File: src/rtl/hamming_rx_sequencer_if.sv
// Codeword-in / nibble-out handshake bundle for the Hamming receive sequencer.
// Both channels use valid/ready. A transfer happens on a rising clk edge where valid and ready are both 1.
// The source holds valid and its payload stable until that edge.
// Ready may depend on state only, never combinationally on valid.
interface hamming_rx_sequencer_if #(
  parameter int CW_WIDTH   = 7,
  parameter int DATA_WIDTH = 4
);
  logic                  in_valid;
  logic                  in_ready;
  logic [CW_WIDTH-1:0]   cw_in;
  logic                  out_valid;
  logic                  out_ready;
  logic [DATA_WIDTH-1:0] out_data;
  logic                  link_err;

  modport master (
    output in_valid, cw_in, out_ready,
    input  in_ready, out_valid, out_data, link_err
  );

  modport slave (
    input  in_valid, cw_in, out_ready,
    output in_ready, out_valid, out_data, link_err
  );
endinterface

File: src/rtl/hamming_rx_sequencer.sv
// Receive-side Hamming(7,4) sequencer.
// Loads a codeword into the serialiser, reassembles the serial stream, runs the decoder once and hands out the nibble.
module hamming_rx_sequencer #(
  parameter int CW_WIDTH   = 7,
  parameter int DATA_WIDTH = 4,
  parameter bit MSB_FIRST  = 1'b1
) (
  input  logic                  clk,
  input  logic                  reset,
  input  logic                  flush,
  hamming_rx_sequencer_if.slave bus,
  output logic                  pts_reset,
  output logic                  pts_write,
  output logic                  pts_shift,
  output logic [CW_WIDTH-1:0]   pts_data,
  input  logic                  serial_in,
  output logic                  dec_enable,
  output logic [CW_WIDTH-1:0]   dec_codeword,
  input  logic [DATA_WIDTH-1:0] dec_data,
  output logic                  busy,
  output logic [2:0]            state_dbg
);

  localparam int CNT_W = (CW_WIDTH > 1) ? $clog2(CW_WIDTH) : 1;
  localparam logic [CNT_W-1:0] LAST_CNT = CNT_W'(CW_WIDTH - 1);

  typedef enum logic [2:0] {
    IDLE   = 3'd0,
    LOAD   = 3'd1,
    SHIFT  = 3'd2,
    DECODE = 3'd3,
    HOLD   = 3'd4
  } state_t;

  state_t                state;
  state_t                state_next;
  logic [CNT_W-1:0]      bit_cnt;
  logic [CNT_W-1:0]      shift_idx;
  logic [CW_WIDTH-1:0]   cw_reg;
  logic [CW_WIDTH-1:0]   asm_reg;
  logic [DATA_WIDTH-1:0] out_data_q;
  logic                  link_err_q;
  logic                  out_valid_q;

  always_ff @(posedge clk) begin
    if (reset) begin
      state <= IDLE;
    end else begin
      state <= state_next;
    end
  end

  always_comb begin
    state_next = state;
    case (state)
      IDLE:    if (bus.in_valid) state_next = LOAD;
      LOAD:    state_next = SHIFT;
      SHIFT:   if (bit_cnt == LAST_CNT) state_next = DECODE;
      DECODE:  state_next = HOLD;
      HOLD:    if (bus.out_ready) state_next = IDLE;
      default: state_next = IDLE;
    endcase
    if (flush) state_next = IDLE;
  end

  // The serial position of the current bit maps to a codeword index according to the wire order.
  always_comb begin
    shift_idx = bit_cnt;
    if (MSB_FIRST) shift_idx = LAST_CNT - bit_cnt;
  end

  always_ff @(posedge clk) begin
    if (reset) begin
      bit_cnt     <= '0;
      cw_reg      <= '0;
      asm_reg     <= '0;
      out_data_q  <= '0;
      link_err_q  <= 1'b0;
      out_valid_q <= 1'b0;
    end else if (flush) begin
      bit_cnt     <= '0;
      out_valid_q <= 1'b0;
    end else begin
      case (state)
        IDLE: begin
          if (bus.in_valid) cw_reg <= bus.cw_in;
        end
        LOAD: begin
          bit_cnt <= '0;
        end
        SHIFT: begin
          asm_reg[shift_idx] <= serial_in;
          if (bit_cnt != LAST_CNT) bit_cnt <= bit_cnt + CNT_W'(1);
        end
        DECODE: begin
          out_data_q  <= dec_data;
          link_err_q  <= (asm_reg != cw_reg);
          out_valid_q <= 1'b1;
        end
        HOLD: begin
          if (bus.out_ready) out_valid_q <= 1'b0;
        end
        default: begin
          out_valid_q <= 1'b0;
        end
      endcase
    end
  end

  // Strobes are pure state decodes so the shifter and decoder see them in the same cycle as the state.
  assign bus.in_ready  = (state == IDLE);
  assign pts_reset     = (state == IDLE);
  assign pts_write     = (state == LOAD);
  assign pts_shift     = (state == SHIFT);
  assign dec_enable    = (state == DECODE);
  assign busy          = (state != IDLE);
  assign pts_data      = cw_reg;
  assign dec_codeword  = asm_reg;
  assign bus.out_valid = out_valid_q;
  assign bus.out_data  = out_data_q;
  assign bus.link_err  = link_err_q;
  assign state_dbg     = state;

endmodule

File: src/flat_wrapper.sv
// flat-port wrapper written by rule: the top's interface ports become plain ports
module hamming_rx_sequencer_flat 
#(
  parameter int CW_WIDTH   = 7,
  parameter int DATA_WIDTH = 4,
  parameter bit MSB_FIRST  = 1'b1
)
  (clk, reset, flush, pts_reset, pts_write, pts_shift, pts_data, serial_in, dec_enable, dec_codeword, dec_data, busy, state_dbg, bus_in_valid, bus_cw_in, bus_out_ready, bus_in_ready, bus_out_valid, bus_out_data, bus_link_err);
  hamming_rx_sequencer_if #(.CW_WIDTH(CW_WIDTH), .DATA_WIDTH(DATA_WIDTH)) bus_i ();
  input  logic clk;
  input  logic reset;
  input  logic flush;
  output logic pts_reset;
  output logic pts_write;
  output logic pts_shift;
  output logic [CW_WIDTH-1:0] pts_data;
  input  logic serial_in;
  output logic dec_enable;
  output logic [CW_WIDTH-1:0] dec_codeword;
  input  logic [DATA_WIDTH-1:0] dec_data;
  output logic busy;
  output logic [2:0] state_dbg;
  input wire logic [$bits(bus_i.in_valid)-1:0] bus_in_valid;
  input wire logic [$bits(bus_i.cw_in)-1:0] bus_cw_in;
  input wire logic [$bits(bus_i.out_ready)-1:0] bus_out_ready;
  output wire logic [$bits(bus_i.in_ready)-1:0] bus_in_ready;
  output wire logic [$bits(bus_i.out_valid)-1:0] bus_out_valid;
  output wire logic [$bits(bus_i.out_data)-1:0] bus_out_data;
  output wire logic [$bits(bus_i.link_err)-1:0] bus_link_err;
  assign bus_i.in_valid = bus_in_valid;
  assign bus_i.cw_in = bus_cw_in;
  assign bus_i.out_ready = bus_out_ready;
  assign bus_in_ready = bus_i.in_ready;
  assign bus_out_valid = bus_i.out_valid;
  assign bus_out_data = bus_i.out_data;
  assign bus_link_err = bus_i.link_err;
  hamming_rx_sequencer #(.CW_WIDTH(CW_WIDTH), .DATA_WIDTH(DATA_WIDTH), .MSB_FIRST(MSB_FIRST)) u_core (.clk(clk), .reset(reset), .flush(flush), .bus(bus_i), .pts_reset(pts_reset), .pts_write(pts_write), .pts_shift(pts_shift), .pts_data(pts_data), .serial_in(serial_in), .dec_enable(dec_enable), .dec_codeword(dec_codeword), .dec_data(dec_data), .busy(busy), .state_dbg(state_dbg));
endmodule
File: config.mk
export PLATFORM = ihp-sg13g2
export DESIGN_NAME = hamming_rx_sequencer_flat
export DESIGN_NICKNAME = d
export VERILOG_FILES = /design/src/rtl/hamming_rx_sequencer_if.sv /design/src/rtl/hamming_rx_sequencer.sv /design/src/flat_wrapper.sv
export SDC_FILE = /design/constraint.sdc
export NUM_CORES = 1
export LEC_CHECK = 0
export ABC_CLOCK_PERIOD_IN_PS = 1370
export BUFFER_PORTS_ARGS = -buffer_cell sg13g2_buf_4
export CAP_MARGIN = 5
export CORE_AREA = 20 20 97 100
export CTS_CLUSTER_DIAMETER = 150
export DETAILED_ROUTE_END_ITERATION = 16
export DIE_AREA = 0 0 117 120
export MAX_ROUTING_LAYER = Metal4
export PLACE_DENSITY = 0.72
export REMOVE_ABC_BUFFERS = 1
export SLEW_MARGIN = 20
export SYNTH_ARGS = -nofsm -noshare
export SYNTH_HDL_FRONTEND = slang
export SYNTH_SLANG_ARGS = --single-unit
export TNS_END_PERCENT = 5
File: constraint.sdc
create_clock -name clk -period 1.37 [get_ports clk]
set_input_delay 0.274 -clock clk [delete_from_list [all_inputs] [get_ports clk]]
set_output_delay 0.274 -clock clk [all_outputs]
set_load 0.05 [all_outputs]
==> impl_results.rst, run 1 <==
.. list-table::
   :header-rows: 1

   * - Metric
     - Value
   * - Number of ports placed on the die boundary
     - 46
   * - First-pass GRT wire length
     - 7.668 mm
   * - Post-synth top flop
     - dfrbpq_1
   * - Share of the synthesized area in the top cell type
     - between 40% and 50%
   * - Run status
     - finished clean
   * - Cell Pwr Density
     - about 440 mW/mm2
   * - Weighted congestion at the end of routability-driven global placement
     - a little under 0.7
   * - Slack of the worst reg-to-reg path
     - 300 ps
   * - Setup repair after global routing missed its margin
     - false
   * - Sum Neg Setup Slack
     - 0 ps
   * - Placement row count
     - 20
   * - Startpoint Class
     - register
   * - Number of vias in the routed layout
     - 1063
   * - Commonest cells post-synth
     - dfrbpq_1, mux2_1, nor2b_1
   * - DR DRC count
     - 0
   * - Metal2 GRT Util
     - 12.92%
   * - Launch instance of the worst register-to-register path
     - u_core.state_dbg[1]
   * - Number of cells traversed by the worst register-to-register path
     - 4
   * - Final Cycle Share
     - between 90% and 100%
   * - Vias in the first global route
     - 1169
   * - Clock tree from TritonCTS
     - done
   * - Clock insertion delay at the later pin of the skew report
     - approximately 190 ps
   * - Rel. slew slack
     - 91.93%
   * - Share of cells above drive strength 1
     - between 20% and 30%
   * - Number of violations reported at the end of detailed-routing iteration 0
     - 46
   * - Peak per-stage delay on the critical path
     - 270 ps
   * - XOR/XNOR Fraction of Synth Area
     - 4.488%
   * - Aggregate routed wire length
     - 4.760 mm
   * - CP Data Arrival Time
     - 970 ps
   * - Number of H-tree branching levels
     - 2
   * - Crit. path cell count
     - 3
   * - Leakage power
     - 169.8 nW
   * - Peak supply drop
     - 4335 uV
   * - List of cells traversed by the critical path
     - nor2b_2 > nor2b_1 > buf_4
   * - Cts repair resizes
     - 0
   * - Area enclosed by the die boundary
     - 0.01404 mm2
   * - Initial Util
     - 44.56%
   * - Vias per cell
     - 4.876
   * - Library cell occupying the most area in the post-synthesis netlist
     - dfrbpq_1
   * - Fmax achieved
     - 803.2 MHz
   * - Number of max-capacitance violations reported
     - 0
   * - Pin count of the biggest net entering global routing
     - 9
   * - Detailed-router iteration count before antenna repair
     - 4
   * - N_taps
     - 0
   * - CTS Sinks
     - 26
   * - Register bit count reported by yosys
     - 26
   * - Worst setup path startpoint
     - u_core.state_dbg[1]
   * - Root buffer cell
     - buf_4
   * - Hold Crit Depth
     - 3
   * - Number of buffers added by the clock tree synthesis step
     - 5
   * - Net count of the finished layout
     - 235
   * - Ys Warns
     - 1
   * - Hold/Removal Path Class
     - primary input to register
   * - Crit path buffers/inverters
     - 1
   * - Combinational family with the most area after synthesis
     - simple AND/OR/NAND/NOR gates
   * - Distinct cell type count of the synthesized netlist
     - 30
   * - Critical-path maximum fanout
     - 8
   * - Number of antenna violations at the first check in global routing
     - 0
   * - Die Width
     - roughly 120 um
   * - Critical path start-end classification
     - register to primary output
   * - Power Total
     - 1.490 mW
   * - Setup Buffers After CTS
     - 0
   * - Share of synthesized area spent on multiplexers
     - 10.52%
   * - Synthesized-area fraction occupied by ao, oa, aoi and oai cells
     - between 5 and 6%
   * - Setup crit end
     - pts_shift
   * - Worst reg2reg path endpoint
     - u_core.dec_codeword[2]
   * - Wire length per cell
     - 21.83 um
   * - Count of final max-slew check failures
     - 0
   * - Vertical die dimension
     - 120 um
   * - Cells taking the most area after synthesis
     - dfrbpq_1, mux2_1, nor2b_1
   * - Slowest CP cell
     - dfrbpq_1
   * - Endpoints failing hold
     - 0
   * - Worst-margin pin slew
     - ~200 ps
   * - Synth Instances
     - 140
   * - Post-Route Skew
     - 4.510 ps
   * - Simple-gate share of the synthesized area
     - 22.51%
   * - Netlist Area Pre-Place
     - 0.002587 mm2
   * - Mean area per synthesized cell
     - 18.48 um2
   * - Clock slew seen by the registers of the worst setup and hold paths
     - 50 ps
   * - Final number of setup-violating endpoints
     - 0
   * - Capturing element type of the critical path
     - primary output
   * - Remaining antenna violation count after routing
     - 0
   * - Kind of cell with the highest combined delay on the critical path
     - simple AND/OR/NAND/NOR gates
   * - Metal3 usage in global routing
     - just under 8%
   * - Clock tree buffer depth
     - 2
   * - Filler cells
     - 318
   * - Post-CTS Hold Buffers
     - 0
   * - Remaining global-route overflow
     - 0
   * - Metal4 demand-to-capacity share in global routing
     - 0%
   * - Proportion of synthesized chip area in sequential cells
     - 49.23%
   * - Final critical delay including setup and external delays
     - 1245 ps
   * - Core Footprint
     - between 0.005 and 0.006 mm2
   * - Buffers on Ports
     - between 40 and 50
   * - Most common cell in the netlist
     - dfrbpq_1
   * - Crit path required time
     - 1100 ps
   * - GRT Total Usage
     - about 7.0%
   * - Layout overhead on the synthesized area
     - 31.84%
   * - Hpwl dp
     - 4.062 mm
   * - Global-route layer with the greatest usage
     - Metal2
   * - Count of antenna diodes in the layout
     - 0
   * - Number of max-fanout violations in the final report
     - 0
-- power by group --
part           switching, mW  internal, mW  total, mW
registers            0.00780          1.04       1.05
logic                 0.0782        0.0686      0.147
clock network          0.158         0.139      0.297
-- routing by layer --
layer / share of wire [%] / wire [um]
Metal3: 43 / 2063
Metal5: 0 / 0
Metal2: 57 / 2696
Metal4: 0 / 0
-- through the flow --
stage | instances | instance area (um2) | util, % | setup WS, ps | hold WS, ps
after floorplan | 157 | 2609 | - | -883.4 | 326.7
after global placement | 211 | 3328 | 57.31 | 303.5 | 296.4
after detailed placement | 211 | 3328 | 57.31 | 267.4 | 305.4
after CTS | 218 | 3411 | 58.75 | 109.7 | 246.0
after global routing | 218 | 3411 | 58.75 | 35.51 | 240.1
final | 218 | 3411 | 58.75 | 125.0 | 249.2
-- registers in the layout, summed over array words and instances (netlist names) --
| name | count |
|---|---|
| u_core.bit_cnt | 3 |
| u_core.bus.link_err | 1 |
| u_core.bus.out_data | 4 |
| u_core.bus.out_valid | 1 |
| u_core.dec_codeword | 7 |
| u_core.pts_data | 7 |
| u_core.state_dbg | 3 |
-- cell families after synthesis --
kind of cell	count (synthesis)
AND/OR/NAND/NOR	61
flip-flops	26
AO/OA/AOI/OAI	16
multiplexers	15
buffers and inverters	13
XOR/XNOR	8
other	1
-- cells in the final DEF, fill, tap and decap left out, types with 2 or more instances in the layout --
| master | count |
|---|---|
| a21oi_1 | 12 |
| a22oi_1 | 2 |
| and2_1 | 8 |
| buf_1 | 9 |
| buf_4 | 50 |
| dfrbpq_1 | 26 |
| inv_1 | 7 |
| mux2_1 | 15 |
| nand2_1 | 7 |
| nand2b_1 | 5 |
| nand3_1 | 2 |
| nand4_1 | 3 |
| nor2_1 | 5 |
| nor2_2 | 2 |
| nor2b_1 | 13 |
| nor2b_2 | 2 |
| nor3_1 | 4 |
| nor4_1 | 3 |
| o21ai_1 | 2 |
| or4_1 | 3 |
| tiehi | 26 |
| xnor2_1 | 5 |
| xor2_1 | 3 |
-- tightest hold or removal path, delay by kind of cell --
family,cells,cell delay [ps]
AND/OR/NAND/NOR,1,30
AO/OA/AOI/OAI,1,50
buffers and inverters,1,60
-- final cells by class --
type / count / area, um2 / share of cell area, %
Tie cell: 26 / 188.7 / 5.532
Clock inverter: 2 / 10.89 / 0.3191
Multi-Input combinational cell: 100 / 1119 / 32.82
Inverter: 5 / 27.22 / 0.7979
Timing Repair Buffer: 54 / 718.5 / 21.06
Sequential cell: 26 / 1274 / 37.34
Clock buffer: 5 / 72.58 / 2.128
-- worst min-delay path by stage --
stage | start | to
after floorplan | reset | u_core.bus.out_data[0]
after global placement | u_core.bus.out_data[3] | u_core.bus.out_data[3]
after detailed placement | u_core.bus.out_data[0] | u_core.bus.out_data[0]
after CTS | dec_data[0] | u_core.bus.out_data[0]
after global routing | dec_data[0] | u_core.bus.out_data[0]
final | dec_data[0] | u_core.bus.out_data[0]
Note: power is estimated with default switching activity, not from simulation.
==> run 2, diff against run 1 <==
--- a/config.mk
+++ b/config.mk
@@ -9,6 +9,7 @@
 export BUFFER_PORTS_ARGS = -buffer_cell sg13g2_buf_4
 export CAP_MARGIN = 5
 export CORE_AREA = 20 20 97 100
+export CTS_BUF_LIST = sg13g2_buf_8
 export CTS_CLUSTER_DIAMETER = 150
 export DETAILED_ROUTE_END_ITERATION = 16
 export DIE_AREA = 0 0 117 120
==> impl_results.rst, run 2 (synthesis results as in run 1) <==
.. list-table::
   :header-rows: 1

   * - Metric
     - Value
   * - Core Footprint
     - 0.005806 mm2 (unchanged)
   * - Number of buffers added by the clock tree synthesis step
     - 5 (unchanged)
   * - Aggregate routed wire length
     - 4.764 mm (about the same)
   * - Wire length per cell
     - 21.85 um (about the same)
   * - Remaining antenna violation count after routing
     - 0 (unchanged)
   * - Hpwl dp
     - 4.062 mm (unchanged)
   * - Remaining global-route overflow
     - 0 (unchanged)
   * - Highest-count cells in the layout ignoring fill and taps
     - buf_4, dfrbpq_1, tiehi
   * - Number of max-fanout violations in the final report
     - 0 (unchanged)
   * - Vertical die dimension
     - 120 um (unchanged)
   * - Area enclosed by the die boundary
     - 0.01404 mm2 (unchanged)
   * - Post-Route Skew
     - 2.275 ps (-2.235 ps)
   * - Initial Util
     - 44.56% (unchanged)
   * - Crit path required time
     - 1100 ps (about the same)
   * - DR DRC count
     - 0 (unchanged)
   * - N_taps
     - 0 (unchanged)
   * - Peak supply drop
     - 2128 uV (-51%)
   * - Critical path start-end classification
     - register to primary output
   * - Placement row count
     - 20 (unchanged)
   * - Buffers on Ports
     - 45 (unchanged)
   * - Final Non-Filler Cells
     - 218 (unchanged)
   * - DP Cell Count
     - 211 (unchanged)
   * - Endpoints failing hold
     - 0 (unchanged)
   * - Hold/Removal Path Class
     - primary input to register
   * - Count of antenna diodes in the layout
     - 0 (unchanged)
   * - Vias in the first global route
     - 1172 (+0.26%)
   * - Final Cycle Share
     - 86.47% (-4.4 points)
   * - Detailed-router iteration count before antenna repair
     - 4 (unchanged)
   * - Cell Pwr Density
     - 477.0 mW/mm2 (+9.2%)
   * - Setup repair after global routing missed its margin
     - false
   * - Vias per cell
     - 4.922 (+0.94%)
   * - Clock insertion delay at the later pin of the skew report
     - 140 ps (-50 ps)
   * - Hold Worst Slack
     - 302.8 ps (+53.51 ps)
   * - Number of H-tree branching levels
     - 2 (unchanged)
   * - Clock tree from TritonCTS
     - done
   * - Net count of the finished layout
     - 235 (unchanged)
   * - Worst-margin pin slew
     - 202.6 ps (+0.2131 ps)
   * - CP Data Arrival Time
     - 910 ps (-60 ps)
   * - Clock slew seen by the registers of the worst setup and hold paths
     - 30 ps (-20 ps)
   * - Share of cells above drive strength 1
     - 25.69% (unchanged)
   * - Die Width
     - 117 um (unchanged)
   * - Slowest CP cell
     - dfrbpq_1
   * - List of cells traversed by the critical path
     - nor2b_2 > nor2b_1 > buf_4
   * - Sum Neg Setup Slack
     - 0 ps (unchanged)
   * - First-pass GRT wire length
     - 7.675 mm (about the same)
   * - Fmax achieved
     - 844.2 MHz (+5.1%)
   * - Number of max-capacitance violations reported
     - 0 (unchanged)
   * - Number of antenna violations at the first check in global routing
     - 0 (unchanged)
   * - Rel. slew slack
     - 91.92% (about the same)
   * - Post-CTS Hold Buffers
     - 0 (unchanged)
   * - CTS Sinks
     - 26 (unchanged)
   * - Final critical delay including setup and external delays
     - 1185 ps (-60.38 ps)
   * - Setup Buffers After CTS
     - 0 (unchanged)
   * - Number of vias in the routed layout
     - 1073 (+0.94%)
   * - Pin count of the biggest net entering global routing
     - 9 (unchanged)
   * - Final number of setup-violating endpoints
     - 0 (unchanged)
   * - Root buffer cell
     - buf_8
   * - Capturing element type of the critical path
     - primary output
   * - Run status
     - finished clean
   * - Layout overhead on the synthesized area
     - 33.59%
   * - Startpoint Class
     - register
   * - Count of final max-slew check failures
     - 0 (unchanged)
   * - Crit path buffers/inverters
     - 1 (unchanged)
   * - Power Total
     - 1.649 mW (+11%)
   * - Weighted congestion at the end of routability-driven global placement
     - 0.6934 (unchanged)
   * - Commonest non-fill, non-tap cell in the layout
     - buf_4
   * - Critical-path maximum fanout
     - 8 (unchanged)
   * - Kind of cell with the highest combined delay on the critical path
     - simple AND/OR/NAND/NOR gates
   * - Number of violations reported at the end of detailed-routing iteration 0
     - 46 (unchanged)
   * - Peak per-stage delay on the critical path
     - 260 ps (about the same)
   * - Clock tree buffer depth
     - 2 (unchanged)
   * - Cts repair resizes
     - 0 (unchanged)
   * - GRT Total Usage
     - 7.042% (+0.021 points)
   * - Leakage power
     - 169.2 nW (-0.35%)
   * - Number of ports placed on the die boundary
     - 46 (unchanged)
==> run 2: tightest hold or removal path, cell delays in order <==
cell and delay [ps]:
buf_4 60, nand2_1 30, a21oi_1 50
==> run 2: per-layer routing <==
| metal | track usage (%) | vias to the layer above | wire (um) |
|---|---|---|---|
| Metal2 | 13.09 | 447 | 2701 |
| Metal5 | - | - | 0 |
| Metal1 | - | 626 | - |
| Metal3 | 7.764 | 0 | 2063 |
| Metal4 | 0 | 0 | 0 |
==> run 2: layout make-up <==
cell class	count	area [um2]
Tie cell	26	188.7
Clock inverter	2	10.89
Multi-Input combinational cell	100	1119
Inverter	5	27.22
Clock buffer	5	117.9
Timing Repair Buffer	54	718.5
Sequential cell	26	1274
Fill cell	312	2350
==> run 2: final timing paths <==
check	start	to	slack [ps]	cells after the start
max	u_core.state_dbg[1]	pts_shift	190	3
min reg2reg	u_core.bus.out_data[2]	u_core.bus.out_data[2]	310	2
min	dec_data[0]	u_core.bus.out_data[0]	300	3
max reg2reg	u_core.state_dbg[1]	u_core.dec_codeword[2]	310	4
==> run 2: metrics by stage <==
stage	worst slack, ps	util [%]	instance area (um2)
global route	100.9	59.53	3456
finish	185.4	59.53	3456
floorplan	-883.4	-	2609
global placement	303.5	57.31	3328
detailed placement	267.4	57.31	3328
CTS	168.7	59.53	3456
==> run 2: power by group <==
group | switching (mW) | internal, mW
Clock | 0.177 | 0.274
Sequential | 0.00782 | 1.04
Combinational | 0.0784 | 0.0686
==> run 3, diff against run 2 <==
--- a/config.mk
+++ b/config.mk
@@ -14,7 +14,7 @@
 export DETAILED_ROUTE_END_ITERATION = 16
 export DIE_AREA = 0 0 117 120
 export MAX_ROUTING_LAYER = Metal4
-export PLACE_DENSITY = 0.72
+export PLACE_DENSITY_LB_ADDON = 0.25
 export REMOVE_ABC_BUFFERS = 1
 export SLEW_MARGIN = 20
 export SYNTH_ARGS = -nofsm -noshare
==> impl_results.rst, run 3 (synthesis results as in run 1) <==
.. list-table::
   :header-rows: 1

   * - Metric
     - Value
   * - Remaining antenna violation count after routing
     - 0 (unchanged)
   * - Peak per-stage delay on the critical path
     - 230 ps (-30 ps)
   * - Initial Util
     - 44.56% (unchanged)
   * - Weighted congestion at the end of routability-driven global placement
     - 0.6672 (-3.8%)
   * - Filler cells
     - 311 (-0.32%)
   * - Net count of the finished layout
     - 235 (unchanged)
   * - Start point of the worst hold path
     - reset
   * - Clock slew seen by the registers of the worst setup and hold paths
     - 30 ps (about the same)
   * - Setup Buffers After CTS
     - 0 (unchanged)
   * - Commonest non-fill, non-tap cell in the layout
     - buf_4
   * - First-pass GRT wire length
     - 7.408 mm (-3.5%)
   * - Final Non-Filler Cells
     - 218 (unchanged)
   * - Buffers on Ports
     - 45 (unchanged)
   * - Slack of the worst reg-to-reg path
     - 280 ps (-30 ps)
   * - CTS Sinks
     - 26 (unchanged)
   * - Critical-path maximum fanout
     - 7 (-1)
   * - Crit path required time
     - 1100 ps (about the same)
   * - Highest-count cells in the layout ignoring fill and taps
     - buf_4, dfrbpq_1, tiehi
   * - List of cells traversed by the critical path
     - buf_1 > nor3_1 > buf_4
   * - Number of antenna violations at the first check in global routing
     - 0 (unchanged)
   * - Count of final max-slew check failures
     - 0 (unchanged)
   * - Number of violations reported at the end of detailed-routing iteration 0
     - 27 (-41%)
   * - Worst reg2reg path endpoint
     - u_core.bus.out_data[0]
   * - Placement row count
     - 20 (unchanged)
   * - Sum Neg Setup Slack
     - 0 ps (unchanged)
   * - Layout overhead on the synthesized area
     - 33.59% (unchanged)
   * - Root buffer cell
     - buf_8
   * - Count of antenna diodes in the layout
     - 0 (unchanged)
   * - Final number of setup-violating endpoints
     - 0 (unchanged)
   * - Hold Crit Depth
     - 2 (-1)
   * - Leakage power
     - 169.6 nW (+0.23%)
   * - Run status
     - finished clean
   * - Core Footprint
     - 0.005806 mm2 (unchanged)
   * - Final critical delay including setup and external delays
     - 1206 ps (+21.65 ps)
   * - Critical path start-end classification
     - register to primary output
   * - Number of vias in the routed layout
     - 1107 (+3.2%)
   * - Design Area, Final
     - 0.003456 mm2 (unchanged)
   * - Post-CTS Hold Buffers
     - 0 (unchanged)
   * - Die Width
     - 117 um (unchanged)
   * - Number of buffers added by the clock tree synthesis step
     - 5 (unchanged)
   * - Hpwl dp
     - 3.952 mm (-2.7%)
   * - Endpoints failing hold
     - 0 (unchanged)
   * - Area enclosed by the die boundary
     - 0.01404 mm2 (unchanged)
   * - Hold endpoint
     - u_core.bus.out_data[1]
   * - Clock insertion delay at the later pin of the skew report
     - 140 ps (about the same)
   * - DP Cell Count
     - 211 (unchanged)
   * - Cell Pwr Density
     - 478.5 mW/mm2 (+0.32%)
   * - Launch instance of the worst register-to-register path
     - u_core.state_dbg[1]
   * - Worst-margin pin slew
     - 224.4 ps (+21.84 ps)
   * - Cts repair resizes
     - 0 (unchanged)
   * - Number of ports placed on the die boundary
     - 46 (unchanged)
   * - Final Cycle Share
     - 88.05% (+1.6 points)
   * - Vertical die dimension
     - 120 um (unchanged)
   * - GRT Total Usage
     - 6.775% (-0.27 points)
   * - Hold/Removal Path Class
     - primary input to register
   * - Fmax achieved
     - 829.0 MHz (-1.8%)
   * - N_taps
     - 0 (unchanged)
   * - Placed Area
     - 0.003328 mm2 (unchanged)
   * - Aggregate routed wire length
     - 4.714 mm (-1.0%)
   * - DR DRC count
     - 0 (unchanged)
   * - Clock tree buffer depth
     - 2 (unchanged)
   * - Number of max-fanout violations in the final report
     - 0 (unchanged)
   * - CP Data Arrival Time
     - 930 ps (+20 ps)
   * - Clock tree from TritonCTS
     - done
   * - Peak supply drop
     - 3408 uV (+60%)
   * - Vias per cell
     - 5.078 (+3.2%)
   * - Number of max-capacitance violations reported
     - 0 (unchanged)
   * - Rel. slew slack
     - 91.05% (-0.87 points)
   * - Wire length per cell
     - 21.62 um (-1.0%)
   * - Remaining global-route overflow
     - 0 (unchanged)
   * - Setup repair after global routing missed its margin
     - false
   * - Capturing element type of the critical path
     - primary output
   * - Slowest CP cell
     - dfrbpq_1
   * - Vias in the first global route
     - 1193 (+1.8%)
   * - Post-Route Skew
     - 3.065 ps (+0.7905 ps)
   * - Detailed-router iteration count before antenna repair
     - 4 (unchanged)
   * - Pin count of the biggest net entering global routing
     - 9 (unchanged)
   * - Number of cells traversed by the worst register-to-register path
     - 6 (+2)
   * - Number of H-tree branching levels
     - 2 (unchanged)
   * - Share of cells above drive strength 1
     - 25.69% (unchanged)
   * - Startpoint Class
     - register
[run 3: how the worst max path moves through the flow]
stage | from | endpoint | cells after the start
finish | u_core.state_dbg[1] | pts_reset | 3
global route | u_core.state_dbg[1] | bus_in_ready | 3
CTS | u_core.state_dbg[1] | bus_in_ready | 3
detailed placement | flush | u_core.pts_data[3] | 6
global placement | flush | u_core.pts_data[6] | 6
floorplan | u_core.state_dbg[0] | busy | 2
[run 3: cell type report]
type	instances	area (um2)	share of cell area, %
Clock buffer	5	117.9	3.412
Sequential cell	26	1274	36.85
Clock inverter	2	10.89	0.3150
Timing Repair Buffer	54	718.5	20.79
Multi-Input combinational cell	100	1119	32.39
Tie cell	26	188.7	5.459
Inverter	5	27.22	0.7874
[run 3: routing by layer]
metal / global-route usage [%] / routed length (um)
Metal2: 11.81 / 2512
Metal4: 0 / 26
Metal5: - / 0
Metal3: 8.041 / 2176
[run 3: per-stage QoR]
stage	utilization, %	total power [mW]	setup slack, ps	hold slack, ps
after floorplan	-	1.142	-883.4	326.7
after global placement	57.31	1.207	273.2	292.4
after detailed placement	57.31	1.210	251.0	296.9
after CTS	59.53	1.667	154.7	274.7
after global routing	59.53	1.706	74.22	283.7
final	59.53	1.654	163.7	280.4
[run 3: worst max-delay path, delay by kind of cell (launching register included)]
family                 cells  cell delay [ps]
flip-flops                 1              230
buffers and inverters      2              340
AND/OR/NAND/NOR            1              220
[run 3: report_power, final]
group | total (mW) | switching (mW) | internal, mW
Sequential | 1.05 | 0.00811 | 1.04
Combinational | 0.148 | 0.0795 | 0.0686
Clock | 0.454 | 0.180 | 0.274
